`config.mk`:
```
export PLATFORM = asap7
export DESIGN_NAME = velocity_cell_reader
export DESIGN_NICKNAME = d
export VERILOG_FILES = /design/src/rtl/velocity_cell_reader.sv
export SDC_FILE = /design/constraint.sdc
export NUM_CORES = 1
export LEC_CHECK = 0
export ABC_AREA = 1
export BUFFER_PORTS_ARGS = -buffer_cell BUFx2_ASAP7_75t_R
export CAP_MARGIN = 20
export CORE_MARGIN = 1
export CORE_UTILIZATION = 45
export CORNER = BC
export CTS_BUF_LIST = BUFx8_ASAP7_75t_R BUFx16f_ASAP7_75t_R
export DETAILED_ROUTE_END_ITERATION = 10
export PLACE_DENSITY_LB_ADDON = 0.08
export SLEW_MARGIN = 20
export SYNTH_ARGS = -nofsm -noshare
export SYNTH_HDL_FRONTEND = slang
export SYNTH_SLANG_ARGS = --single-unit
```
`constraint.sdc`:
```
# times in ps, capacitances in fF
create_clock -name clk -period 530 [get_ports clk]
set_clock_uncertainty 20 [all_clocks]
set_input_delay 53 -clock clk [delete_from_list [all_inputs] [get_ports clk]]
set_output_delay 53 -clock clk [all_outputs]
set_load 2 [all_outputs]
```
`src/rtl/velocity_cell_reader.sv`:
```
// Streams one cell's particle velocities out of a 1-cycle-latency RAM.
// Optional abort input enabled by defining VEL_READER_ABORT_EN.
module velocity_cell_reader #(
    parameter int DATA_WIDTH   = 96,
    parameter int PARTICLE_NUM = 220,
    parameter int ADDR_WIDTH   = 8
) (
    input  logic                  clk,
    input  logic                  rst_n,
    input  logic                  start,
`ifdef VEL_READER_ABORT_EN
    input  logic                  abort,
`endif
    output logic                  busy,
    output logic                  done,
    output logic                  count_err,
    output logic [ADDR_WIDTH-1:0] mem_address,
    output logic                  mem_rden,
    output logic                  mem_wren,
    output logic [DATA_WIDTH-1:0] mem_data,
    input  logic [DATA_WIDTH-1:0] mem_q,
    output logic                  out_valid,
    input  logic                  out_ready,
    output logic [DATA_WIDTH-1:0] out_data,
    output logic [ADDR_WIDTH-1:0] out_index,
    output logic                  out_last
);

    typedef enum logic [2:0] {
        S_IDLE,
        S_CNT_REQ,
        S_CNT_WAIT,
        S_STREAM,
        S_FINISH
    } state_t;

    localparam logic [ADDR_WIDTH-1:0] MAX_CNT = ADDR_WIDTH'(PARTICLE_NUM - 1);

    state_t                state_q, state_d;
    logic [ADDR_WIDTH-1:0] count_q, count_d;
    logic                  err_q, err_d;
    logic [ADDR_WIDTH:0]   addr_q, addr_d;
    logic                  infl_q, infl_d;
    logic [ADDR_WIDTH-1:0] infl_idx_q, infl_idx_d;
    logic [1:0]            occ_q, occ_d;
    logic [DATA_WIDTH-1:0] d0_q, d0_d, d1_q, d1_d;
    logic [ADDR_WIDTH-1:0] i0_q, i0_d, i1_q, i1_d;

    logic       abort_hit;
    logic       hs;
    logic       push;
    logic       more;
    logic       room;
    logic       issue;
    logic [2:0] pending;

`ifdef VEL_READER_ABORT_EN
    assign abort_hit = abort && (state_q != S_IDLE);
`else
    assign abort_hit = 1'b0;
`endif

    assign out_valid = (state_q == S_STREAM) && (occ_q != 2'd0);
    assign hs        = out_valid && out_ready;
    assign push      = infl_q && !abort_hit;
    assign more      = addr_q <= {1'b0, count_q};

    // Slots already claimed once this cycle's handshake retires the head.
    assign pending = {1'b0, occ_q} + {2'b00, infl_q} - {2'b00, hs};
    assign room    = pending < 3'd2;
    assign issue   = (state_q == S_STREAM) && more && room && !abort_hit;

    assign mem_rden    = (state_q == S_CNT_REQ) || issue;
    assign mem_address = issue ? addr_q[ADDR_WIDTH-1:0] : '0;
    assign mem_wren    = 1'b0;
    assign mem_data    = '0;

    assign out_data  = d0_q;
    assign out_index = i0_q;
    assign out_last  = out_valid && (i0_q == count_q);
    assign busy      = state_q != S_IDLE;
    assign done      = state_q == S_FINISH;
    assign count_err = err_q;

    always_comb begin
        state_d    = state_q;
        count_d    = count_q;
        err_d      = err_q;
        addr_d     = addr_q;
        infl_d     = 1'b0;
        infl_idx_d = infl_idx_q;
        occ_d      = occ_q;
        d0_d       = d0_q;
        d1_d       = d1_q;
        i0_d       = i0_q;
        i1_d       = i1_q;

        case (state_q)
            S_IDLE: begin
                if (start) begin
                    state_d = S_CNT_REQ;
                    err_d   = 1'b0;
                end
            end
            S_CNT_REQ: state_d = S_CNT_WAIT;
            S_CNT_WAIT: begin
                if (mem_q[ADDR_WIDTH-1:0] > MAX_CNT) begin
                    count_d = MAX_CNT;
                    err_d   = 1'b1;
                end else begin
                    count_d = mem_q[ADDR_WIDTH-1:0];
                end
                addr_d  = (ADDR_WIDTH+1)'(1);
                state_d = S_STREAM;
            end
            S_STREAM: begin
                if (count_q == '0) begin
                    state_d = S_FINISH;
                end else if (hs && out_last) begin
                    state_d = S_FINISH;
                end
            end
            S_FINISH: state_d = S_IDLE;
            default:  state_d = S_IDLE;
        endcase

        if (issue) begin
            infl_d     = 1'b1;
            infl_idx_d = addr_q[ADDR_WIDTH-1:0];
            addr_d     = addr_q + 1'b1;
        end

        case (occ_q)
            2'd0: begin
                if (push) begin
                    d0_d  = mem_q;
                    i0_d  = infl_idx_q;
                    occ_d = 2'd1;
                end
            end
            2'd1: begin
                if (push && hs) begin
                    d0_d = mem_q;
                    i0_d = infl_idx_q;
                end else if (push) begin
                    d1_d  = mem_q;
                    i1_d  = infl_idx_q;
                    occ_d = 2'd2;
                end else if (hs) begin
                    occ_d = 2'd0;
                end
            end
            2'd2: begin
                if (hs) begin
                    d0_d = d1_q;
                    i0_d = i1_q;
                    if (push) begin
                        d1_d = mem_q;
                        i1_d = infl_idx_q;
                    end else begin
                        occ_d = 2'd1;
                    end
                end
            end
            default: occ_d = 2'd0;
        endcase

        if (abort_hit) begin
            state_d = S_IDLE;
            occ_d   = 2'd0;
            infl_d  = 1'b0;
        end
    end

    always_ff @(posedge clk or negedge rst_n) begin
        if (!rst_n) begin
            state_q    <= S_IDLE;
            count_q    <= '0;
            err_q      <= 1'b0;
            addr_q     <= '0;
            infl_q     <= 1'b0;
            infl_idx_q <= '0;
            occ_q      <= 2'd0;
            d0_q       <= '0;
            d1_q       <= '0;
            i0_q       <= '0;
            i1_q       <= '0;
        end else begin
            state_q    <= state_d;
            count_q    <= count_d;
            err_q      <= err_d;
            addr_q     <= addr_d;
            infl_q     <= infl_d;
            infl_idx_q <= infl_idx_d;
            occ_q      <= occ_d;
            d0_q       <= d0_d;
            d1_q       <= d1_d;
            i0_q       <= i0_d;
            i1_q       <= i1_d;
        end
    end

endmodule
```
==> impl_metrics.toml, run 1 <==
[setup_path]
crit_fanout = 23
cp-end-kind = "primary output"
critPathSlowestCell = "DFFASRHQNx1"
crit_chain = "INVx1 -> NAND2x1 -> INVx1 -> NOR2x1 -> NAND2x1 -> NOR2x1 -> NAND2x1 -> OAI21x1 -> NAND2x2 -> NOR2x1 -> BUFx2"
path_buf_inv = 3
cp.required_ps = 457
path_class = "reg2out"
max_stage_delay_ps = 65
critPathTopFamily = "simple AND/OR/NAND/NOR gates"
setup.worst_path.start_class = "flop"
worstPathArrival_ps = 329

[timing]
worst_slack_ps = 128
finalHoldViolations = 0
setup_tns_ps = 0
fmax_mhz = 2490
finalSetupViolCount = 0
fin_hold_ws_ps = 5.18
grt_setup_unrepaired = "false"
fin_crit_ps = 402
min_period_over_period = 0.759
maxSlewViolCount = 0
worst_slew_pin_slew_ps = 229
slew_headroom = 0.286

[route]
vias = 13400
wl_mm = 4.00
viasPerCell = 6.17
drt_iter0_drc = 230
drc = 0
ant_nets = 0
drt-pass1-iter-count = 4
wl_per_cell_um = 1.84

[logic_synthesis]
ys_types = 36
yosysWarningCount = 1
syn_area_um2 = 189
yosysTopAreaCell = "DFFASRHQNx1"
async_flop_share = 1.00
ys_seq_area_frac = 0.481
synth_area_leaders = "DFFASRHQNx1 (48%), NOR2x1 (11%), AO21x1 (9.3%)"
ys.flop_type = "DFFASRHQNx1"
yosys_register_bits = 240
syn_area_per_cell_um2 = 0.137
synth.top_cell.area_share = 0.481
synthCells = 1384

[floorplan]
core_area_um2 = 414
fp-row-count = 75
start_util = 0.457
io_pins = 315
die_area_um2 = 507
chipWidth_um = 22.5
die_height_um = 22.5

[placement]
io_buffers = 217
placedCellCount = 1926
post-place-ws_ps = 181
place_hpwl_mm = 2.66
gp_congestion = 0.541

[global_routing]
grt_usage = 0.0943
grt_max_degree = 103
grt_overflow_total = 0
grt_pass1_vias = 12700
grt_first_pass_wirelength_mm = 6.37

[final_layout]
layout-drive-gt1-share = 0.317
syn2layout_area_growth_pct = 23.8
diodes = 0
stdcell_count = 2175
final_common_cell = "BUFx2"
fill_cells = 2342
final_nets = 2102
final_cell_mix = "BUFx2 (410), DFFASRHQNx1 (240), TIEHIx1 (240)"

[status]
outcome = "complete, no violations"

[cts]
clk_latency_ps = 65
path_clk_slew_ps = 11
cts_root_buf = "BUFx8"
cts_tree = "done"
cts_sinks = 240
clk_path_buf_depth = 3
cts_setup_buffers = 0
htree_levels = 1
cts_buffers = 30

[power_and_ir_drop]
p_per_area_nw_per_um2 = 5490
ir_worst_vdd_uv = 2140
cellLeakagePower_uw = 0.138
power_uw = 1290

[hold_path]
hp-class = "in2reg"

[run]
drv_cap = 0
[area by class of cell]
class                           count  area [um2]  area share
Sequential cell                   240        91.0       0.388
Timing Repair Buffer              430        32.4       0.138
Tie cell                          337        14.7      0.0629
Clock inverter                     14       0.685     0.00293
Clock buffer                       41        7.17      0.0306
Tap cell                          150        4.37      0.0187
Multi-Input combinational cell    808        77.1       0.329
Inverter                          155        6.85      0.0293
[final timing paths]
| kind | from | end | slack (ps) | cells past startpoint |
|---|---|---|---|---|
| setup / recovery | addr_q[1]$_DFFE_PN0P_ | mem_address[1] | 128 | 11 |
| hold / removal | mem_q[7] | d1_q[7]$_DFFE_PN0P_ | 5 | 3 |
| hold reg to reg | out_data[68]$_DFFE_PN0P_ | out_data[68]$_DFFE_PN0P_ | 28 | 2 |
| max in group asynchronous | rst_n | d1_q[20]$_DFFE_PN0P_ | 349 | 4 |
| min in group asynchronous | rst_n | d1_q[25]$_DFFE_PN0P_ | 5 | 3 |
| setup reg to reg | state_q[2]$_DFFE_PN0P_ | out_data[75]$_DFFE_PN0P_ | 175 | 9 |
[power by group]
part,switching [uW],internal (uW),leakage (uW)
logic,65.8,46.8,0.101
clock network,252,353,0.00655
registers,0,567,0.0307
total,318,967,0.138
[worst reg2reg max path: cells and delay by family (launching register included)]
family / cells / stage delay [ps]
AOI/OAI and AO/OA: 2 / 40
buffers and inverters: 3 / 100
DFF: 1 / 55
and+or+nand+nor: 4 / 124
[logic make-up (layout without fill, tap and decap cells)]
kind of cell / Yosys count / in the layout / synth area share
AO/OA/AOI/OAI: 371 / 371 / 0.189
XOR/XNOR: 21 / 21 / 0.0179
buffers and inverters: 334 / 640 / 0.112
flip-flops: 240 / 240 / 0.481
other: 2 / 337 / 0.000462
AND/OR/NAND/NOR: 416 / 416 / 0.199
[flip-flops by register name (all words and copies together) (netlist names)]
name / count
count_err: 1
infl_idx_q: 8
addr_q: 9
count_q: 8
out_data: 96
i1_q: 8
d1_q: 96
infl_q: 1
state_q: 3
occ_q: 2
out_index: 8
[layer usage]
layer | vias to the layer above | share of wire | global-route usage | wire length [um]
M2 | 7284 | 0.40 | 0.230 | 1590
M4 | 211 | 0.10 | 0.0244 | 400
M1 | 5146 | - | - | -
M7 | - | 0 | 0 | 0
M5 | 0 | 0.047 | 0.0285 | 187
M3 | 787 | 0.46 | 0.182 | 1820
M6 | 0 | 0 | 0 | 0
[repair_timing]
| action | CTS | global route |
|---|---|---|
| endpoints found under the hold margin | 222 | 17 |
| hold buffers | 192 | 2 |
| resized for setup | 0 | 0 |
[Yosys cell counts, drive strengths merged, types with 3 or more instances]
master and n:
DFFASRHQN 240, NOR2 238, AO21 221, BUF 179, INV 155, NAND2 145, OA21 109, OAI21 24
XOR2 16, AND3 14, AOI21 11, NAND3 7, XNOR2 5, AND2 4, AND4 3, NOR3 3
[metrics by stage]
stage / util / instance area, um2
6_report: 0.565 / 234
5_1_grt: 0.565 / 234
4_1_cts: 0.565 / 234
3_5_place_dp: 0.512 / 212
3_3_place_gp: 0.511 / 212
2_1_floorplan: - / 204
No activity file was read; power rests on OpenSTA's default activity.
==> run 2, diff against run 1 <==
==> constraint.sdc (replaced) <==
# times in ps, capacitances in fF
create_clock -name clk -period 390 [get_ports clk]
set_clock_uncertainty 20 [all_clocks]
set_input_delay 39 -clock clk [delete_from_list [all_inputs] [get_ports clk]]
set_output_delay 39 -clock clk [all_outputs]
set_load 2 [all_outputs]
==> impl_metrics.toml, run 2 (synthesis gave the netlist of run 1 again) <==
[status]
outcome = "complete, no violations"

[final_layout]
fill_cells = 2359
final_nets = 2222
layout-drive-gt1-share = 0.352
final_cell_mix = "BUFx2 (520), DFFASRHQNx1 (240), TIEHIx1 (240)"
diodes = 0
final_common_cell = "BUFx2"
syn2layout_area_growth_pct = 28.0

[route]
wl_per_cell_um = 1.77
ant_nets = 0
viasPerCell = 6.06
wl_mm = 4.06
drt_iter0_drc = 248
drc = 0
vias = 13900
drt-pass1-iter-count = 3

[floorplan]
die_height_um = 22.5
core_area_um2 = 414
die_area_um2 = 507
io_pins = 315
fp-row-count = 75
chipWidth_um = 22.5
start_util = 0.457

[setup_path]
crit_path_frequent_cell = "NOR2x1"
setup.worst_path.start_class = "flop"
critPathSlowestCell = "DFFASRHQNx1"
worstPathArrival_ps = 295
cp.required_ps = 331
cp-end-kind = "primary output"
reg2reg_depth = 9
crit_chain = "XOR2x2 -> NOR2x1 -> NAND2x1 -> NOR2x1 -> NAND2x1 -> OAI21x1 -> NAND2x2 -> NOR2x1 -> BUFx2"
path_class = "reg2out"
crit_fanout = 8
max_stage_delay_ps = 66

[cts]
cts_root_buf = "BUFx8"
clk_path_buf_depth = 3
cts_buffers = 29
cts_tree = "done"
cts_sinks = 240
htree_levels = 1
clk_latency_ps = 66
path_clk_slew_ps = 12

[power_and_ir_drop]
p_per_area_nw_per_um2 = 6820
cellLeakagePower_uw = 0.150
ir_worst_vdd_uv = 2700

[global_routing]
grt_max_degree = 65
grt_overflow_total = 0
grt_first_pass_wirelength_mm = 6.51
grt_usage = 0.0962
grt_pass1_vias = 13300

[timing]
fin_crit_ps = 354
finalSetupViolCount = 0
grt_setup_unrepaired = "false"
fmax_mhz = 2830
worst_slack_ps = 36.2
maxSlewViolCount = 0
slew_headroom = 0.274
setup_tns_ps = 0
min_period_over_period = 0.907
finalHoldViolations = 0
worst_slew_pin_slew_ps = 232

[placement]
post-place-ws_ps = 80.5
place_hpwl_mm = 2.75
io_buffers = 217
gp_congestion = 0.540

[hold_path]
min_path_cells = 5
hp-class = "in2reg"

[run]
drv_cap = 0
==> run 2: through the flow <==
| step | cell area, um2 | std cells | total power, uW | util | hold slack, ps |
|---|---|---|---|---|---|
| floorplan | 204 | 1719 | 863 | - | 2.10 |
| global placement | 213 | 1937 | 896 | 0.515 | 28.3 |
| detailed placement | 213 | 1937 | 896 | 0.515 | 27.8 |
| CTS | 242 | 2291 | 1660 | 0.585 | 0.0953 |
| global route | 242 | 2291 | 1710 | 0.585 | 0.505 |
| finish | 242 | 2291 | 1650 | 0.585 | 3.77 |
==> run 2: final cells by class <==
| class | count | area [um2] | area share |
|---|---|---|---|
| Clock buffer | 33 | 5.77 | 0.0238 |
| Clock inverter | 17 | 0.831 | 0.00343 |
| Inverter | 155 | 6.85 | 0.0283 |
| Multi-Input combinational cell | 808 | 77.1 | 0.318 |
| Sequential cell | 240 | 91.0 | 0.376 |
| Tap cell | 150 | 4.37 | 0.0181 |
| Tie cell | 337 | 14.7 | 0.0608 |
| Timing Repair Buffer | 551 | 41.6 | 0.172 |
==> run 2: worst max-delay path, delay by kind of cell (launching register included) <==
kind	cells	cell delay, ps
compound gates	1	17
simple gates	6	85
xor+xnor	1	36
buf+inv	1	19
flops	1	66
==> run 2: path summary, 6_finish.rpt <==
path / from / endpoint / slack [ps]
setup / recovery: addr_q[2]$_DFFE_PN0P_ / mem_address[7] / 36
hold / removal: mem_q[2] / count_q[2]$_DFFE_PN0P_ / 4
setup reg to reg: state_q[2]$_DFFE_PN0P_ / out_data[36]$_DFFE_PN0P_ / 72
hold reg to reg: out_data[69]$_DFFE_PN0P_ / out_data[69]$_DFFE_PN0P_ / 28
max in group asynchronous: rst_n / d1_q[44]$_DFFE_PN0P_ / 250
min in group asynchronous: rst_n / d1_q[70]$_DFFE_PN0P_ / 9
==> run 2: power breakdown <==
group          switching [uW]  internal, uW
logic                    89.7          66.6
clock network             333           391
registers                   0           770
total                     423          1230
==> run 2: routing by layer <==
layer	GRT usage	share of wire	vias to the layer above	routed length (um)
M4	0.0231	0.092	214	373
M7	0	0	-	0
M5	0.0290	0.047	0	190
M2	0.231	0.39	7521	1590
M1	-	-	5381	-
M6	0	0	0	0
M3	0.190	0.47	765	1900
==> run 2: repair_timing <==
action	CTS	global route
hold endpoints to repair	290	0
setup buffers	0	0
hold buffers	304	0
resized for setup	0	0
endpoints found under the setup margin	0	0
